### config.mk
export PLATFORM = asap7
export DESIGN_NAME = merger_lane_buffer_flat
export DESIGN_NICKNAME = d
export VERILOG_FILES = /design/src/rtl/merger_lane_buffer_if.sv /design/src/rtl/merger_lane_buffer.sv /design/src/flat_wrapper.sv
export SDC_FILE = /design/constraint.sdc
export NUM_CORES = 1
export LEC_CHECK = 0
export ABC_AREA = 1
export BUFFER_PORTS_ARGS = -buffer_cell BUFx2_ASAP7_75t_R
export CORE_ASPECT_RATIO = 1.25
export CORE_MARGIN = 0.75
export CORE_UTILIZATION = 55
export CORNER = BC
export CTS_CLUSTER_DIAMETER = 20
export DETAILED_ROUTE_END_ITERATION = 7
export HOLD_SLACK_MARGIN = 10.0
export PLACE_DENSITY = 0.84
export RECOVER_POWER = 100
export SLEW_MARGIN = 20
export SYNTH_ARGS = -nofsm -noshare
export SYNTH_HDL_FRONTEND = slang
export SYNTH_SLANG_ARGS = --single-unit
### constraint.sdc
# times in ps, capacitances in fF
create_clock -name clock -period 399 [get_ports clock]
set_clock_uncertainty 5 [all_clocks]
set_input_delay 19.95 -clock clock [delete_from_list [all_inputs] [get_ports clock]]
set_output_delay 19.95 -clock clock [all_outputs]
set_load 0.5 [all_outputs]
### src/rtl/merger_lane_buffer_if.sv
// Handshake bundle between the lane buffer, its two stream producers and the binary merger.
interface merger_lane_buffer_if #(
  parameter int W = 32
);
  logic           start;
  logic [2*W-1:0] in_coord;
  logic [1:0]     in_last;
  logic [1:0]     in_valid;
  logic [1:0]     in_ready;
  logic [2*W-1:0] coord_out;
  logic           selected;
  logic [1:0]     fetch_next;
  logic           out_ready;
  logic           merged_valid;
  logic           done;
  logic           err;

  modport slave (
    input  start, in_coord, in_last, in_valid, fetch_next, out_ready,
    output in_ready, coord_out, selected, merged_valid, done, err
  );

  modport master (
    output start, in_coord, in_last, in_valid, fetch_next, out_ready,
    input  in_ready, coord_out, selected, merged_valid, done, err
  );
endinterface

### src/rtl/merger_lane_buffer.sv
// Two-lane coordinate buffer feeding binary_merger: per-lane FIFOs, end-of-stream
// sentinel substitution and the merged-output valid/ready handshake.
module merger_lane_buffer #(
  parameter int MERGER_COORD_BITS = 32,
  parameter int FIFO_DEPTH        = 4
) (
  input  logic                clock,
  input  logic                reset,
  merger_lane_buffer_if.slave bus
);

  localparam int W     = MERGER_COORD_BITS;
  localparam int PTR_W = (FIFO_DEPTH > 1) ? $clog2(FIFO_DEPTH) : 1;
  localparam int CNT_W = $clog2(FIFO_DEPTH + 1);

  localparam logic [CNT_W-1:0] CNT_FULL = CNT_W'(FIFO_DEPTH);
  localparam logic [CNT_W-1:0] CNT_ZERO = CNT_W'(0);
  localparam logic [CNT_W-1:0] CNT_ONE  = CNT_W'(1);
  localparam logic [PTR_W-1:0] PTR_ZERO = PTR_W'(0);
  localparam logic [PTR_W-1:0] PTR_ONE  = PTR_W'(1);
  localparam logic [PTR_W-1:0] PTR_LAST = PTR_W'(FIFO_DEPTH - 1);
  localparam logic [W-1:0]     SENTINEL = {W{1'b1}};

  typedef enum logic [1:0] {
    ST_IDLE  = 2'b00,
    ST_MERGE = 2'b01,
    ST_DONE  = 2'b10
  } state_t;

  state_t r_state;
  state_t w_state_nxt;

  logic [W:0]       r_mem   [2][FIFO_DEPTH];
  logic [PTR_W-1:0] r_wptr  [2];
  logic [PTR_W-1:0] r_rptr  [2];
  logic [CNT_W-1:0] r_count [2];
  logic [1:0]       r_ended;
  logic             r_err;

  logic [W:0]     w_head [2];
  logic [1:0]     w_full;
  logic [1:0]     w_head_real;
  logic [1:0]     w_lane_ok;
  logic [1:0]     w_push;
  logic [1:0]     w_pop;
  logic [1:0]     w_pop_last;
  logic           w_in_merge;
  logic           w_start_clr;
  logic           w_done;
  logic           w_merged_valid;
  logic           w_selected;
  logic           w_err_evt;
  logic [2*W-1:0] w_coord_out;

  function automatic logic [PTR_W-1:0] ptr_inc(input logic [PTR_W-1:0] p);
    if (p == PTR_LAST) begin
      return PTR_ZERO;
    end else begin
      return p + PTR_ONE;
    end
  endfunction

  // State register.
  always_ff @(posedge clock or negedge reset) begin
    if (!reset) begin
      r_state <= ST_IDLE;
    end else begin
      r_state <= w_state_nxt;
    end
  end

  // Next-state logic; start is only honoured outside MERGE.
  always_comb begin
    w_state_nxt = r_state;
    case (r_state)
      ST_IDLE: begin
        if (bus.start) begin
          w_state_nxt = ST_MERGE;
        end else begin
          w_state_nxt = ST_IDLE;
        end
      end
      ST_MERGE: begin
        if (r_ended == 2'b11) begin
          w_state_nxt = ST_DONE;
        end else begin
          w_state_nxt = ST_MERGE;
        end
      end
      ST_DONE: begin
        if (bus.start) begin
          w_state_nxt = ST_MERGE;
        end else begin
          w_state_nxt = ST_DONE;
        end
      end
      default: w_state_nxt = ST_IDLE;
    endcase
  end

  // FSM outputs.
  always_comb begin
    w_in_merge  = 1'b0;
    w_done      = 1'b0;
    w_start_clr = 1'b0;
    case (r_state)
      ST_IDLE:  w_start_clr = bus.start;
      ST_MERGE: w_in_merge  = 1'b1;
      ST_DONE: begin
        w_done      = 1'b1;
        w_start_clr = bus.start;
      end
      default: w_in_merge = 1'b0;
    endcase
  end

  // Per-lane FIFO status; an ended lane hides whatever is still queued behind it.
  always_comb begin
    w_full      = 2'b00;
    w_head_real = 2'b00;
    w_lane_ok   = 2'b00;
    w_push      = 2'b00;
    for (int i = 0; i < 2; i++) begin
      w_head[i]      = r_mem[i][r_rptr[i]];
      w_full[i]      = (r_count[i] == CNT_FULL);
      w_head_real[i] = (r_count[i] != CNT_ZERO) & ~r_ended[i];
      w_lane_ok[i]   = w_head_real[i] | r_ended[i];
      w_push[i]      = bus.in_valid[i] & ~w_full[i];
    end
  end

  // Merge handshake, protocol checking and head presentation.
  always_comb begin
    w_merged_valid = w_in_merge & w_lane_ok[0] & w_lane_ok[1] & ~(r_ended[0] & r_ended[1]);
    w_selected     = w_merged_valid & bus.out_ready;
    w_err_evt      = ((bus.fetch_next != 2'b00) & ~w_selected)
                   | ((bus.fetch_next & ~w_head_real) != 2'b00)
                   | (bus.fetch_next == 2'b11);
    if (w_err_evt) begin
      w_pop = 2'b00;
    end else begin
      w_pop = bus.fetch_next & {2{w_selected}} & w_head_real;
    end
    w_pop_last  = 2'b00;
    w_coord_out = {2*W{1'b1}};
    for (int i = 0; i < 2; i++) begin
      w_pop_last[i] = w_pop[i] & w_head[i][W];
      if (w_head_real[i]) begin
        w_coord_out[i*W +: W] = w_head[i][W-1:0];
      end else begin
        w_coord_out[i*W +: W] = SENTINEL;
      end
    end
  end

  // FIFO storage; flushing is done through the pointers, so the array needs no reset.
  always_ff @(posedge clock) begin
    for (int i = 0; i < 2; i++) begin
      if (w_push[i]) begin
        r_mem[i][r_wptr[i]] <= {bus.in_last[i], bus.in_coord[i*W +: W]};
      end
    end
  end

  // FIFO pointers and occupancy.
  always_ff @(posedge clock or negedge reset) begin
    if (!reset) begin
      for (int i = 0; i < 2; i++) begin
        r_wptr[i]  <= PTR_ZERO;
        r_rptr[i]  <= PTR_ZERO;
        r_count[i] <= CNT_ZERO;
      end
    end else begin
      for (int i = 0; i < 2; i++) begin
        if (w_push[i]) begin
          r_wptr[i] <= ptr_inc(r_wptr[i]);
        end
        if (w_pop[i]) begin
          r_rptr[i] <= ptr_inc(r_rptr[i]);
        end
        case ({w_push[i], w_pop[i]})
          2'b10:   r_count[i] <= r_count[i] + CNT_ONE;
          2'b01:   r_count[i] <= r_count[i] - CNT_ONE;
          default: r_count[i] <= r_count[i];
        endcase
      end
    end
  end

  // Stream-ended flags and the sticky protocol error; start re-arms both.
  always_ff @(posedge clock or negedge reset) begin
    if (!reset) begin
      r_ended <= 2'b00;
      r_err   <= 1'b0;
    end else begin
      if (w_start_clr) begin
        r_ended <= 2'b00;
      end else begin
        r_ended <= r_ended | w_pop_last;
      end
      r_err <= (r_err & ~w_start_clr) | w_err_evt;
    end
  end

  assign bus.in_ready     = ~w_full;
  assign bus.coord_out    = w_coord_out;
  assign bus.merged_valid = w_merged_valid;
  assign bus.selected     = w_selected;
  assign bus.done         = w_done;
  assign bus.err          = r_err;

endmodule

### src/flat_wrapper.sv
// flat-port wrapper written by rule: the top's interface ports become plain ports
module merger_lane_buffer_flat 
#(
  parameter int MERGER_COORD_BITS = 32,
  parameter int FIFO_DEPTH        = 4
)
  (clock, reset, bus_start, bus_in_coord, bus_in_last, bus_in_valid, bus_fetch_next, bus_out_ready, bus_in_ready, bus_coord_out, bus_selected, bus_merged_valid, bus_done, bus_err);
  merger_lane_buffer_if #(.W((32))) bus_i ();
  input  logic clock;
  input  logic reset;
  input wire logic [$bits(bus_i.start)-1:0] bus_start;
  input wire logic [$bits(bus_i.in_coord)-1:0] bus_in_coord;
  input wire logic [$bits(bus_i.in_last)-1:0] bus_in_last;
  input wire logic [$bits(bus_i.in_valid)-1:0] bus_in_valid;
  input wire logic [$bits(bus_i.fetch_next)-1:0] bus_fetch_next;
  input wire logic [$bits(bus_i.out_ready)-1:0] bus_out_ready;
  output wire logic [$bits(bus_i.in_ready)-1:0] bus_in_ready;
  output wire logic [$bits(bus_i.coord_out)-1:0] bus_coord_out;
  output wire logic [$bits(bus_i.selected)-1:0] bus_selected;
  output wire logic [$bits(bus_i.merged_valid)-1:0] bus_merged_valid;
  output wire logic [$bits(bus_i.done)-1:0] bus_done;
  output wire logic [$bits(bus_i.err)-1:0] bus_err;
  assign bus_i.start = bus_start;
  assign bus_i.in_coord = bus_in_coord;
  assign bus_i.in_last = bus_in_last;
  assign bus_i.in_valid = bus_in_valid;
  assign bus_i.fetch_next = bus_fetch_next;
  assign bus_i.out_ready = bus_out_ready;
  assign bus_in_ready = bus_i.in_ready;
  assign bus_coord_out = bus_i.coord_out;
  assign bus_selected = bus_i.selected;
  assign bus_merged_valid = bus_i.merged_valid;
  assign bus_done = bus_i.done;
  assign bus_err = bus_i.err;
  merger_lane_buffer #(.MERGER_COORD_BITS(MERGER_COORD_BITS), .FIFO_DEPTH(FIFO_DEPTH)) u_core (.clock(clock), .reset(reset), .bus(bus_i));
endmodule
==> summary by stage, run 1 <==
Setup path
The highest-delay cell along the critical path is OR3x1_ASAP7_75t_R. The largest incremental delay on the critical path is between 80 and 90 ps. The data required time at the worst endpoint is roughly 460 ps. The category of the critical setup timing path is flop to flop.

The signal on the critical path passes through NAND2x2, INVx1, NAND2x2, AND2x4, BUFx2, INVx1, OR3x1, BUFx6f, NOR2x1, AO21x1. The worst setup path is captured at a flop. The worst endpoint data arrival time is approximately 420 ps. The critical path starts at u_core.r_count[0]. The capture instance of the worst register-to-register path is u_core.r_mem[0][252].

The launch point of the worst reg-to-reg path is u_core.r_count[0]. The worst path buffer plus inverter count is 4. On the critical path the largest part of the delay comes from simple AND/OR/NAND/NOR gates. The sort of element at the start of the critical path is a flop. The critical path crosses 10 cells after its start point. The highest net fanout along the worst path is 42. The number of cells on the worst reg-to-reg path is 10. For flop-to-flop paths, the worst setup slack is between 30 and 40 ps.

Hold path
The path class of the tightest hold or removal check is input pin to flop. Along the worst hold path, the cell count comes to 7. The worst hold path terminates at u_core.r_mem[0][18]. The launch point of the worst hold path is bus_in_coord[18].

Place
The count of buffers added on input and output ports is between 100 and 150. Routability-driven placement finished with a final weighted congestion of around 0.54. The wire-length estimate of the detail-placed layout is ~2.2 mm.

The worst setup slack before clock tree synthesis is 114 ps.

STA
The maximum clock rate is 2.76 GHz. The count of final max-slew check failures came to 0. The share of the cycle needed by the critical path after routing is about 91%. Setup violations remaining at the end of the flow were counted as 0. For the pin with the worst max-slew slack, the measured transition is 276 ps. In the post-route analysis, the smallest setup slack over all paths is between 30 and 40 ps. The smallest clock period supported by the final layout is computed as 362 ps.

The final-layout setup total negative slack is 0 ps. Setup repair after global routing left no endpoint under its margin. Hold is met by between 10 and 15 ps. The final number of hold-violating endpoints is 0. The worst pin sits at a relative slew slack of between 10% and 20%.

Pwr
Power comes to between 6 and 7 mW. Power spread over the standard cell area amounts to ~28,000 nW/um2. IR analysis of the VDD net gives a maximum drop of 0.0138 V.

The reported leakage power is about 140 nW.

Drt
The routed length per instance is between 1.5 and 2 um. The number of nets still failing antenna checks after routing is 0. The number of vias after detailed routing is about 15,000. The number of remaining DRC errors is 0. The total iterations of the first detailed-routing run is 4.

The initial detailed-routing violation count is between 300 and 400. The ratio of routed vias to standard cells is ~6.7. The detailed-route wire length is approximately 4.2 mm.

Finish
The fraction of layout cells with a size suffix above 1 is 38.0%. The commonest non-fill, non-tap cell in the layout is BUFx2_ASAP7_75t_R. The footprint of the multi-input gates is between 90 and 100 um2.

After the last flow step, the layout net total stands at between 2,000 and 2,500. The library cells used most frequently in the layout, excluding fill and tap cells, are BUFx2_ASAP7_75t_R (600), AO21x1_ASAP7_75t_R (411), DFFHQNx1_ASAP7_75t_R (264). The fill cell total of the finished layout is about 1,500.

The signed area change from the synthesized netlist to the final layout is 25.6%. Across the whole layout, storage elements account for 84.2 um2. 0 antenna diodes ended up in the layout.

Logic synthesis
After synthesis, flip-flops and latches occupy a little over two fifths of the total area. After synthesis, the netlist uses 31 different library cells. The count of warnings emitted by yosys is 1. The post-synthesis instance area is between 150 and 200 um2. The synthesized instance count is 1,542. The register bit count reported by yosys is ~280.

The mean instance size in the synthesized netlist is roughly 0.12 um2.

Flow run
The number of max-cap violations is 0.

Floorplan
The starting utilization of the core area is between 50% and 60%. The die span in y is approximately 22 um. The region available for standard cell placement spans between 300 and 400 um2. During I/O placement, the number of pins put on the boundary was about 140. The die footprint is slightly above 400 um2.

The die width is between 15 and 20 um. The floorplan has 77 rows.

Clock tree
The number of buffers created by CTS is 31. The clock-pin slew of the registers on the worst-case setup and hold paths is around 13 ps. The clock reaches the later pin of the worst-skew pair after roughly 78 ps. The root cell of the clock tree is BUFx4_ASAP7_75t_R. The maximum clock path buffer count is 3. The number of sinks driven by the clock tree is approximately 280. TritonCTS built the clock tree. The count of H-tree levels built during CTS is 1.

Global route
The global-route congestion overflow total is 0. The global-route usage over all layers is between 10% and 20%. The first global-routing pass estimated about 6.6 mm of wire. The maximum number of pins on one net before global-route repair is just under 100. The via count of the first global-routing pass came to 14,300.

Outcome
The run finished with clean final reports.
## where the power goes
group	internal [mW]	switching (mW)	total [mW]
combinational	1.80	1.60	3.40
sequential	2.04	0.334	2.38
clock	0.497	0.383	0.880
total	4.34	2.32	6.65
## worst max-delay path by stage
stage | slack, ps | end
finish | 37 | u_core.r_mem[0][252]
global route | 29 | u_core.r_mem[0][261]
CTS | 64 | bus_coord_out[49]
detailed placement | 114 | u_core.r_mem[0][190]
global placement | 119 | u_core.r_mem[0][189]
floorplan | 168 | u_core.r_mem[0][181]
## worst reg2reg max path: cells and delay by family, from the launching register on
| kind | cells | stage delay, ps |
|---|---|---|
| and+or+nand+nor | 5 | 168 |
| buffers and inverters | 4 | 107 |
| DFF | 1 | 57 |
| AOI/OAI and AO/OA | 1 | 14 |
## stage by stage
step / cells / util (%) / instance area (um2)
global placement: 1773 / 58.2 / 202
global route: 2267 / 69.5 / 241
detailed placement: 1773 / 58.2 / 202
finish: 2267 / 69.5 / 241
floorplan: 1560 / - / 193
CTS: 2198 / 68.3 / 237
## area by class of cell
class                           count  share of cell area [%]
Tap cell                          154                    1.86
Sequential cell                   283                    34.9
Inverter                          168                    3.07
Timing Repair Buffer              599                    18.3
Multi-Input combinational cell    987                    38.1
Clock buffer                       55                    3.32
Clock inverter                      2                  0.0604
Tie cell                           19                   0.345
## metal layers
| layer | global-route usage [%] | routed length (um) | vias up |
|---|---|---|---|
| M1 | - | - | 6052 |
| M2 | 25.7 | 1400 | 8058 |
| M3 | 27.0 | 2280 | 886 |
| M4 | 2.81 | 437 | 124 |
| M5 | 2.29 | 96 | 0 |
| M6 | 0 | 0 | 0 |
| M7 | 0 | 0 | - |
## synth_stat cells
cell / count / share of area (%)
OR3x1_ASAP7_75t_R: 7 / 0.32
INVx3_ASAP7_75t_R: 2 / 0.076
BUFx3_ASAP7_75t_R: 16 / 0.73
OAI21x1_ASAP7_75t_R: 39 / 2.4
INVx1_ASAP7_75t_R: 163 / 3.7
AND2x4_ASAP7_75t_R: 3 / 0.23
DFFHQNx1_ASAP7_75t_R: 264 / 40
NOR3x1_ASAP7_75t_R: 2 / 0.17
AND2x2_ASAP7_75t_R: 34 / 1.5
AND3x1_ASAP7_75t_R: 5 / 0.23
NAND2x1_ASAP7_75t_R: 112 / 5.1
AND3x4_ASAP7_75t_R: 1 / 0.11
BUFx6f_ASAP7_75t_R: 5 / 0.38
OA21x2_ASAP7_75t_R: 69 / 3.7
BUFx2_ASAP7_75t_R: 78 / 3.0
DFFASRHQNx1_ASAP7_75t_R: 19 / 3.8
AO32x1_ASAP7_75t_R: 1 / 0.061
AOI211x1_ASAP7_75t_R: 2 / 0.18
NOR2x1_ASAP7_75t_R: 222 / 10
XOR2x2_ASAP7_75t_R: 8 / 0.67
NAND3x1_ASAP7_75t_R: 5 / 0.42
AO21x1_ASAP7_75t_R: 411 / 19
OA211x2_ASAP7_75t_R: 1 / 0.061
NAND2x2_ASAP7_75t_R: 5 / 0.38
XNOR2x1_ASAP7_75t_R: 2 / 0.18
AOI21x1_ASAP7_75t_R: 38 / 2.3
TIEHIx1_ASAP7_75t_R: 1 / 0.023
NOR2x2_ASAP7_75t_R: 2 / 0.15
BUFx4f_ASAP7_75t_R: 4 / 0.24
INVx2_ASAP7_75t_R: 3 / 0.091
AO21x2_ASAP7_75t_R: 18 / 0.96
## timing repair
item                                   CTS  global route
setup buffers                            0             0
hold buffers                           368            69
gates resized for setup                  0             0
endpoints found under the hold margin  302            79
## flip-flops by register name, indices dropped and copies added (netlist names)
signal          cells
u_core.bus.err      1
u_core.r_state      2
u_core.r_rptr       4
u_core.r_mem      264
u_core.r_wptr       4
u_core.r_count      6
u_core.r_ended      2
## kinds of logic after synthesis
family | count (synthesis) | synth area share [%]
DFF | 283 | 43.8
buffers and inverters | 271 | 8.19
AOI/OAI and AO/OA | 579 | 28.3
other | 1 | 0.0228
xor gates and xnor gates | 10 | 0.850
and+or+nand+nor | 398 | 18.8
No activity file was read; power rests on OpenSTA's default activity.
==> run 2, diff against run 1 <==
- CORE_UTILIZATION: 55 -> 44
- PLACE_DENSITY: 0.84 -> 0.71
==> summary by stage, run 2 (synthesis results as in run 1) <==
Outcome
The run finished with clean final reports.

Finish
The commonest non-fill, non-tap cell in the layout is BUFx2_ASAP7_75t_R. Relative to the synthesized area, the layout overhead comes to 22.2%. The count of placed standard cells in the final layout, fillers left out was 2,168 (-4.4%). Leaving out fill and tap cells, the most frequent cells in the layout are BUFx2_ASAP7_75t_R (503), AO21x1_ASAP7_75t_R (411), DFFHQNx1_ASAP7_75t_R (264). The number of flip-flops under the largest register name was 264 (unchanged). The fraction of layout cells with a size suffix above 1 is 34.3% (-3.7 points).

The number of nets in the layout is 2,060 (-4.8%). The finished layout cell area is 235 um2 (-2.7%). The diode insertion count for antenna repair is 0 (unchanged).

The post-route core utilization is 54.3% (-15 points).

Floorplan
The die span in y is 24.9 um (+11%). The starting utilization of the core area was 44.4% (-11 points). The count of pins on the block boundary is 144 (unchanged). The die footprint is 502 um2 (+23%). The floorplan core area is 433 um2 (+25%).

The die width is 20.2 um (+11%). The placement row count was 86 (+12%).

Place
The number of placed instances with taps included came to 1,793 (+1.1%). The number of buffer cells added on primary ports came to 143 (unchanged). The total cell area at the placement stage was 203 um2 (+0.38%). The placed wire-length estimate is 2.21 mm (-0.91%).

The final RePlAce weighted congestion is 0.539 (+0.32%).

Global route
The global-route wire length before repair came to 6.27 mm (-4.8%). The global-route usage over all layers came to 9.16% (-2.8 points). The global-route congestion overflow total came to 0 (unchanged).

The maximum number of pins on one net before global-route repair is 98 (unchanged). The via count of the first global-routing pass is 13,800 (-3.9%).

Drt
The number of remaining DRC errors was 0 (unchanged). The ratio of routed vias to standard cells is 6.57 (-1.5%). The initial detailed-routing violation count is 191 (-41%). The routed length per instance was 1.74 um (-6.7%). The number of nets still failing antenna checks after routing is 0 (unchanged). The number of vias after detailed routing was 14,200 (-5.8%). The detailed-route wire length is 3.76 mm (-11%). The total iterations of the first detailed-routing run was 3 (-1).

STA
Setup repair after global routing left no endpoint under its margin. The headroom to the max-slew limit is 24.0% (+10 points). The count of final max-slew check failures is 0 (unchanged).

The slew at the pin with the worst max-slew slack came to 243 ps (-33.2 ps). The final-layout setup total negative slack is 0 ps (unchanged). The final number of hold-violating endpoints is 0 (unchanged).

The share of the cycle needed by the critical path after routing was 88.2% (-2.5 points). The clock period minus final worst setup slack is 352 ps (-9.87 ps). The final setup violation count is 0 (unchanged). The maximum clock rate is 2.84 GHz (+2.8%).

Clock tree
TritonCTS built the clock tree. The count of H-tree levels built during CTS is 1 (unchanged). The maximum clock path buffer count came to 3 (unchanged). The post-cts sizing count is 0 (unchanged).

The clock-pin slew of the registers on the worst-case setup and hold paths is 16 ps (+3 ps). The number of setup buffers added after CTS came to 0 (unchanged). In this run the clock root is driven by a BUFx8_ASAP7_75t_R.

The count of hold buffers inserted by post-cts repair is 346 (-6.0%). The clock latency reported for the late side of the worst-skew pair is 65 ps (-13 ps). The number of sinks driven by the clock tree is 283 (unchanged). The number of buffers created by CTS came to 16 (-48%).

Pwr
The reported leakage power was 132 nW (-2.9%). The net switching power is 2.28 mW (-1.6%). The combinational cell fraction of total power is 50.4% (-0.7 points). The power density of the placed cells is 28,000 nW/um2 (+1.7%). The total power consumption of the routed design came to 6.58 mW (-1.1%).

The maximum vdd drop is 0.00810 V (-41%). The internal power component came to 4.30 mW (-0.75%). The part of the power in the clock network was 13.7% (+0.5 points).

The switching fraction of total power is 34.6% (-0.20 points). The part of the power in registers came to 35.9% (+0.2 points).

Setup path
STA classifies the critical path startpoint as a flop. The category of the critical setup timing path is flop to flop. The worst endpoint data arrival time is 402 ps (-21 ps). STA classifies the critical path endpoint as a flop. The highest net fanout along the worst path came to 30 (-29%). The data required time at the worst endpoint is 449 ps (-11 ps).

Flow run
The number of max-cap violations is 0 (unchanged).

Hold path
The path type of the worst min-delay path is input pin to asynchronous set/reset pin.
-- run 2: changes by cell type in the layout (fill, tap and decap cells not counted), sizes merged --
cell and change:
INV +1, BUF -120, CKINVDC +2
-- run 2: per-stage QoR --
step                hold WS (ps)  setup slack, ps
finish                      11.8             47.0
global route                11.1             38.9
CTS                         10.0             78.0
detailed placement          24.5              117
global placement            25.3              119
floorplan                  -1.95              168
-- run 2: critical path: stages, from the launching register on --
cell	delay [ps]
DFFASRHQNx1_ASAP7_75t_R	54
NAND2x2_ASAP7_75t_R	20
INVx1_ASAP7_75t_R	22
NAND2x2_ASAP7_75t_R	14
AND2x2_ASAP7_75t_R	19
INVx1_ASAP7_75t_R	22
OR3x1_ASAP7_75t_R	69
BUFx2_ASAP7_75t_R	59
NOR2x1_ASAP7_75t_R	16
AO21x1_ASAP7_75t_R	14
-- run 2: power by group through the flow --
stage	clock network, mW	logic, mW	registers [mW]
2_1_floorplan	0	2.61	2.38
3_3_place_gp	0	3.06	2.40
3_5_place_dp	0	3.08	2.40
4_1_cts	0.910	3.31	2.37
5_1_grt	0.941	3.48	2.39
6_report	0.902	3.32	2.36
-- run 2: routing by layer --
layer | vias up | wire [um] | global-route usage [%]
M3 | 605 | 1950 | 20.2
M5 | 0 | 84 | 1.67
M7 | - | 0 | 0
M6 | 0 | 0 | 0
M2 | 7713 | 1450 | 20.4
M1 | 5833 | - | -
M4 | 94 | 276 | 1.80
-- run 2: path summary, 6_finish.rpt --
path                            cells after the start                   end  slack [ps]                 start
worst max-delay path                                9  u_core.r_mem[0][211]          47     u_core.r_count[1]
worst min-delay path                                6     u_core.r_state[0]          12                 reset
worst max register to register                      9  u_core.r_mem[0][211]          47     u_core.r_count[1]
worst min register to register                      2  u_core.r_mem[0][260]          40  u_core.r_mem[0][260]
max in group asynchronous                           6      u_core.r_rptr[3]         355                 reset
min in group clock                                  6        u_core.bus.err          12         bus_out_ready
-- run 2: cell type report --
type	count	area (um2)
Fill cell	2158	198
Multi-Input combinational cell	987	91.9
Sequential cell	283	84.2
Timing Repair Buffer	511	37.6
Inverter	168	7.41
Clock buffer	23	6.79
Tap cell	172	5.02
Clock inverter	5	1.02
Tie cell	19	0.831
==> run 3, diff against run 2 <==
- PLACE_DENSITY: 0.71 -> 0.66
==> summary by stage, run 3 (synthesis results as in run 1) <==
Pwr
The total power consumption of the routed design is 6.49 mW (-1.4%). The part of the power in registers is 36.4% (+0.5 points). The reported leakage power is 131 nW (-0.78%). The power density of the placed cells is 27,800 nW/um2 (-0.82%). The switching fraction of total power was 34.8% (+0.16 points). The maximum vdd drop is 0.00743 V (-8.2%). The part of the power in the clock network came to 12.3% (-1.4 points). The combinational cell fraction of total power is 51.2% (+0.8 points). The net switching power is 2.26 mW (-0.98%).

The internal power component is 4.23 mW (-1.7%).

Setup path
The startpoint of the worst setup timing path is u_core.r_count[0]. The launch point of the worst reg-to-reg path is u_core.r_count[0]. The sort of element at the start of the critical path is a flop. The data required time at the worst endpoint was 448 ps (about the same).

The capturing element type of the critical path is a flop. The worst endpoint data arrival time was 403 ps (about the same). The capture instance of the worst register-to-register path is u_core.r_mem[0][240].

The reg2reg setup slack is 45 ps (-2 ps). The category of the critical setup timing path is flop to flop. The highest net fanout along the worst path is 29 (-3.3%). The count of cells along the worst register-to-register path is 9 (unchanged).

Finish
The signed area change from the synthesized netlist to the final layout is 21.5%. The finished layout cell area is 233 um2 (-0.61%). The number of nets in the layout was 2,059 (-0.049%). In the layout the commonest cells are BUFx2_ASAP7_75t_R (504), AO21x1_ASAP7_75t_R (411), DFFHQNx1_ASAP7_75t_R (264). The commonest non-fill, non-tap cell in the layout is BUFx2_ASAP7_75t_R. The number of flip-flops under the largest register name came to 264 (unchanged).

The diode insertion count for antenna repair was 0 (unchanged). The fraction of layout cells with a size suffix above 1 is 34.3% (about the same). The fill cell total of the finished layout is 2,228 (+3.2%).

Clock tree
The count of H-tree levels built during CTS was 1 (unchanged). The clock-pin slew of the registers on the worst-case setup and hold paths is 15 ps (about the same). The clock tree from TritonCTS is built. The maximum clock path buffer count is 3 (unchanged). The clock latency reported for the late side of the worst-skew pair was 67 ps (+2 ps). The number of sinks driven by the clock tree was 283 (unchanged). The number of buffers created by CTS is 16 (unchanged). The root cell of the clock tree is BUFx8_ASAP7_75t_R.

Global route
The global-route usage over all layers is 9.09% (-0.066 points). The M2 track demand over resource was 20.2% (-0.28 points). The via count of the first global-routing pass is 13,700 (-0.75%). The global-route congestion overflow total is 0 (unchanged). The M4 track demand over resource in global routing is 1.87% (+0.070 points).

The global routing M3 resource utilization came to 20.1% (-0.13 points). The global-route wire length before repair is 6.20 mm (-1.2%). The maximum number of pins on one net before global-route repair was 98 (unchanged). The global routing stage identified its most utilized layer as M2.

Place
The total cell area at the placement stage is 203 um2 (+0.10%). The worst setup slack before clock tree synthesis was 112 ps (-4.89 ps). The placed wire-length estimate is 2.23 mm (+0.97%). The final RePlAce weighted congestion is 0.534 (-1.1%). The number of buffer cells added on primary ports was 143 (unchanged).

Hold path
The launch point of the worst hold path is bus_fetch_next[1]. Counting instances, the worst hold path has a depth of 6. The worst hold path terminates at u_core.bus.err. The min-delay analysis places its worst path in the category input pin to flop.

STA
Setup repair after global routing left no endpoint under its margin. The count of final max-slew check failures is 0 (unchanged). The maximum clock rate is 2.82 GHz (-0.60%). The final setup violation count is 0 (unchanged). The headroom to the max-slew limit is 26.0% (+2.0 points). The clock period minus final worst setup slack was 354 ps (+2.14 ps). The final-layout setup total negative slack was 0 ps (unchanged). The share of the cycle needed by the critical path after routing is 88.7% (+0.54 points). The minimum setup slack in the final design is 44.9 ps (-2.14 ps).

The final number of hold-violating endpoints was 0 (unchanged). The slew at the pin with the worst max-slew slack is 237 ps (-6.34 ps).

Drt
The detailed-route wire length is 3.76 mm (about the same). The routed length per instance is 1.74 um (about the same). The M3 wire length is 1.91 mm (-1.9%). The M2 layer wirelength in the final routing is 1.47 mm (+1.3%). The number of vias after detailed routing is 14,100 (-1.2%). The M4 wirelength from detailed routing was 299 um (+8.3%). The number of remaining DRC errors is 0 (unchanged).

The ratio of routed vias to standard cells is 6.50 (-1.1%). The initial detailed-routing violation count was 259 (+36%). The number of nets still failing antenna checks after routing is 0 (unchanged).

The total iterations of the first detailed-routing run is 3 (unchanged).

Outcome
The run finished with clean final reports.

Flow run
The number of max-cap violations is 0 (unchanged).

Floorplan
The die width was 20.2 um (unchanged). The placement row count is 86 (unchanged). The floorplan core area is 433 um2 (unchanged). The starting utilization of the core area is 44.4% (unchanged). The count of pins on the block boundary is 144 (unchanged). The die span in y is 24.9 um (unchanged). The die footprint came to 502 um2 (unchanged).
## run 3: worst max-delay path, cell delays in order (launching register included)
cell                     delay, ps
DFFASRHQNx1_ASAP7_75t_R         57
NAND2x2_ASAP7_75t_R             19
INVx1_ASAP7_75t_R               22
NAND2x2_ASAP7_75t_R             14
AND2x2_ASAP7_75t_R              19
INVx1_ASAP7_75t_R               22
OR3x1_ASAP7_75t_R               89
BUFx2_ASAP7_75t_R               51
NOR2x1_ASAP7_75t_R              10
AO21x1_ASAP7_75t_R              13
## run 3: metrics by stage
step	util [%]	cells	hold WS (ps)
floorplan	-	1560	-1.95
global placement	46.9	1796	25.0
detailed placement	46.9	1796	25.6
CTS	54.1	2167	10.0
global route	53.9	2167	10.5
finish	53.9	2167	11.9
## run 3: timing repair
item	CTS	global route
hold buffers	343	0
hold endpoints to repair	301	0
setup buffers	0	0
gates resized for setup	0	0
setup endpoints to repair	0	0
## run 3: worst max path at each step
stage / to / slack [ps] / cells past startpoint
CTS: bus_coord_out[42] / 74 / 6
global route: u_core.r_mem[0][239] / 34 / 9
finish: u_core.r_mem[0][240] / 45 / 9
floorplan: u_core.r_mem[0][181] / 168 / 10
global placement: u_core.r_mem[0][217] / 113 / 9
detailed placement: u_core.r_mem[0][217] / 112 / 9
## run 3: area by class of cell
class | count | area [um2] | share of cell area [%]
tie | 19 | 0.831 | 0.356
timing repair buffer | 510 | 37.7 | 16.1
tap | 172 | 5.02 | 2.15
inverter | 168 | 7.41 | 3.17
multi-input combinational | 987 | 91.8 | 39.3
clock buffer | 25 | 5.92 | 2.54
clock inverter | 3 | 0.539 | 0.231
sequential | 283 | 84.2 | 36.1
## run 3: power groups by stage
stage	registers (mW)	logic, mW	clock network (mW)
2_1_floorplan	2.38	2.61	0
3_3_place_gp	2.40	3.08	0
3_5_place_dp	2.40	3.10	0
4_1_cts	2.37	3.32	0.811
5_1_grt	2.39	3.49	0.841
6_report	2.36	3.32	0.801
## run 3: layer usage
layer	up-vias	part of all wire [%]
M7	-	0
M6	0	0
M5	0	2.1
M4	87	7.9
M3	556	51
M2	7603	39
M1	5829	-
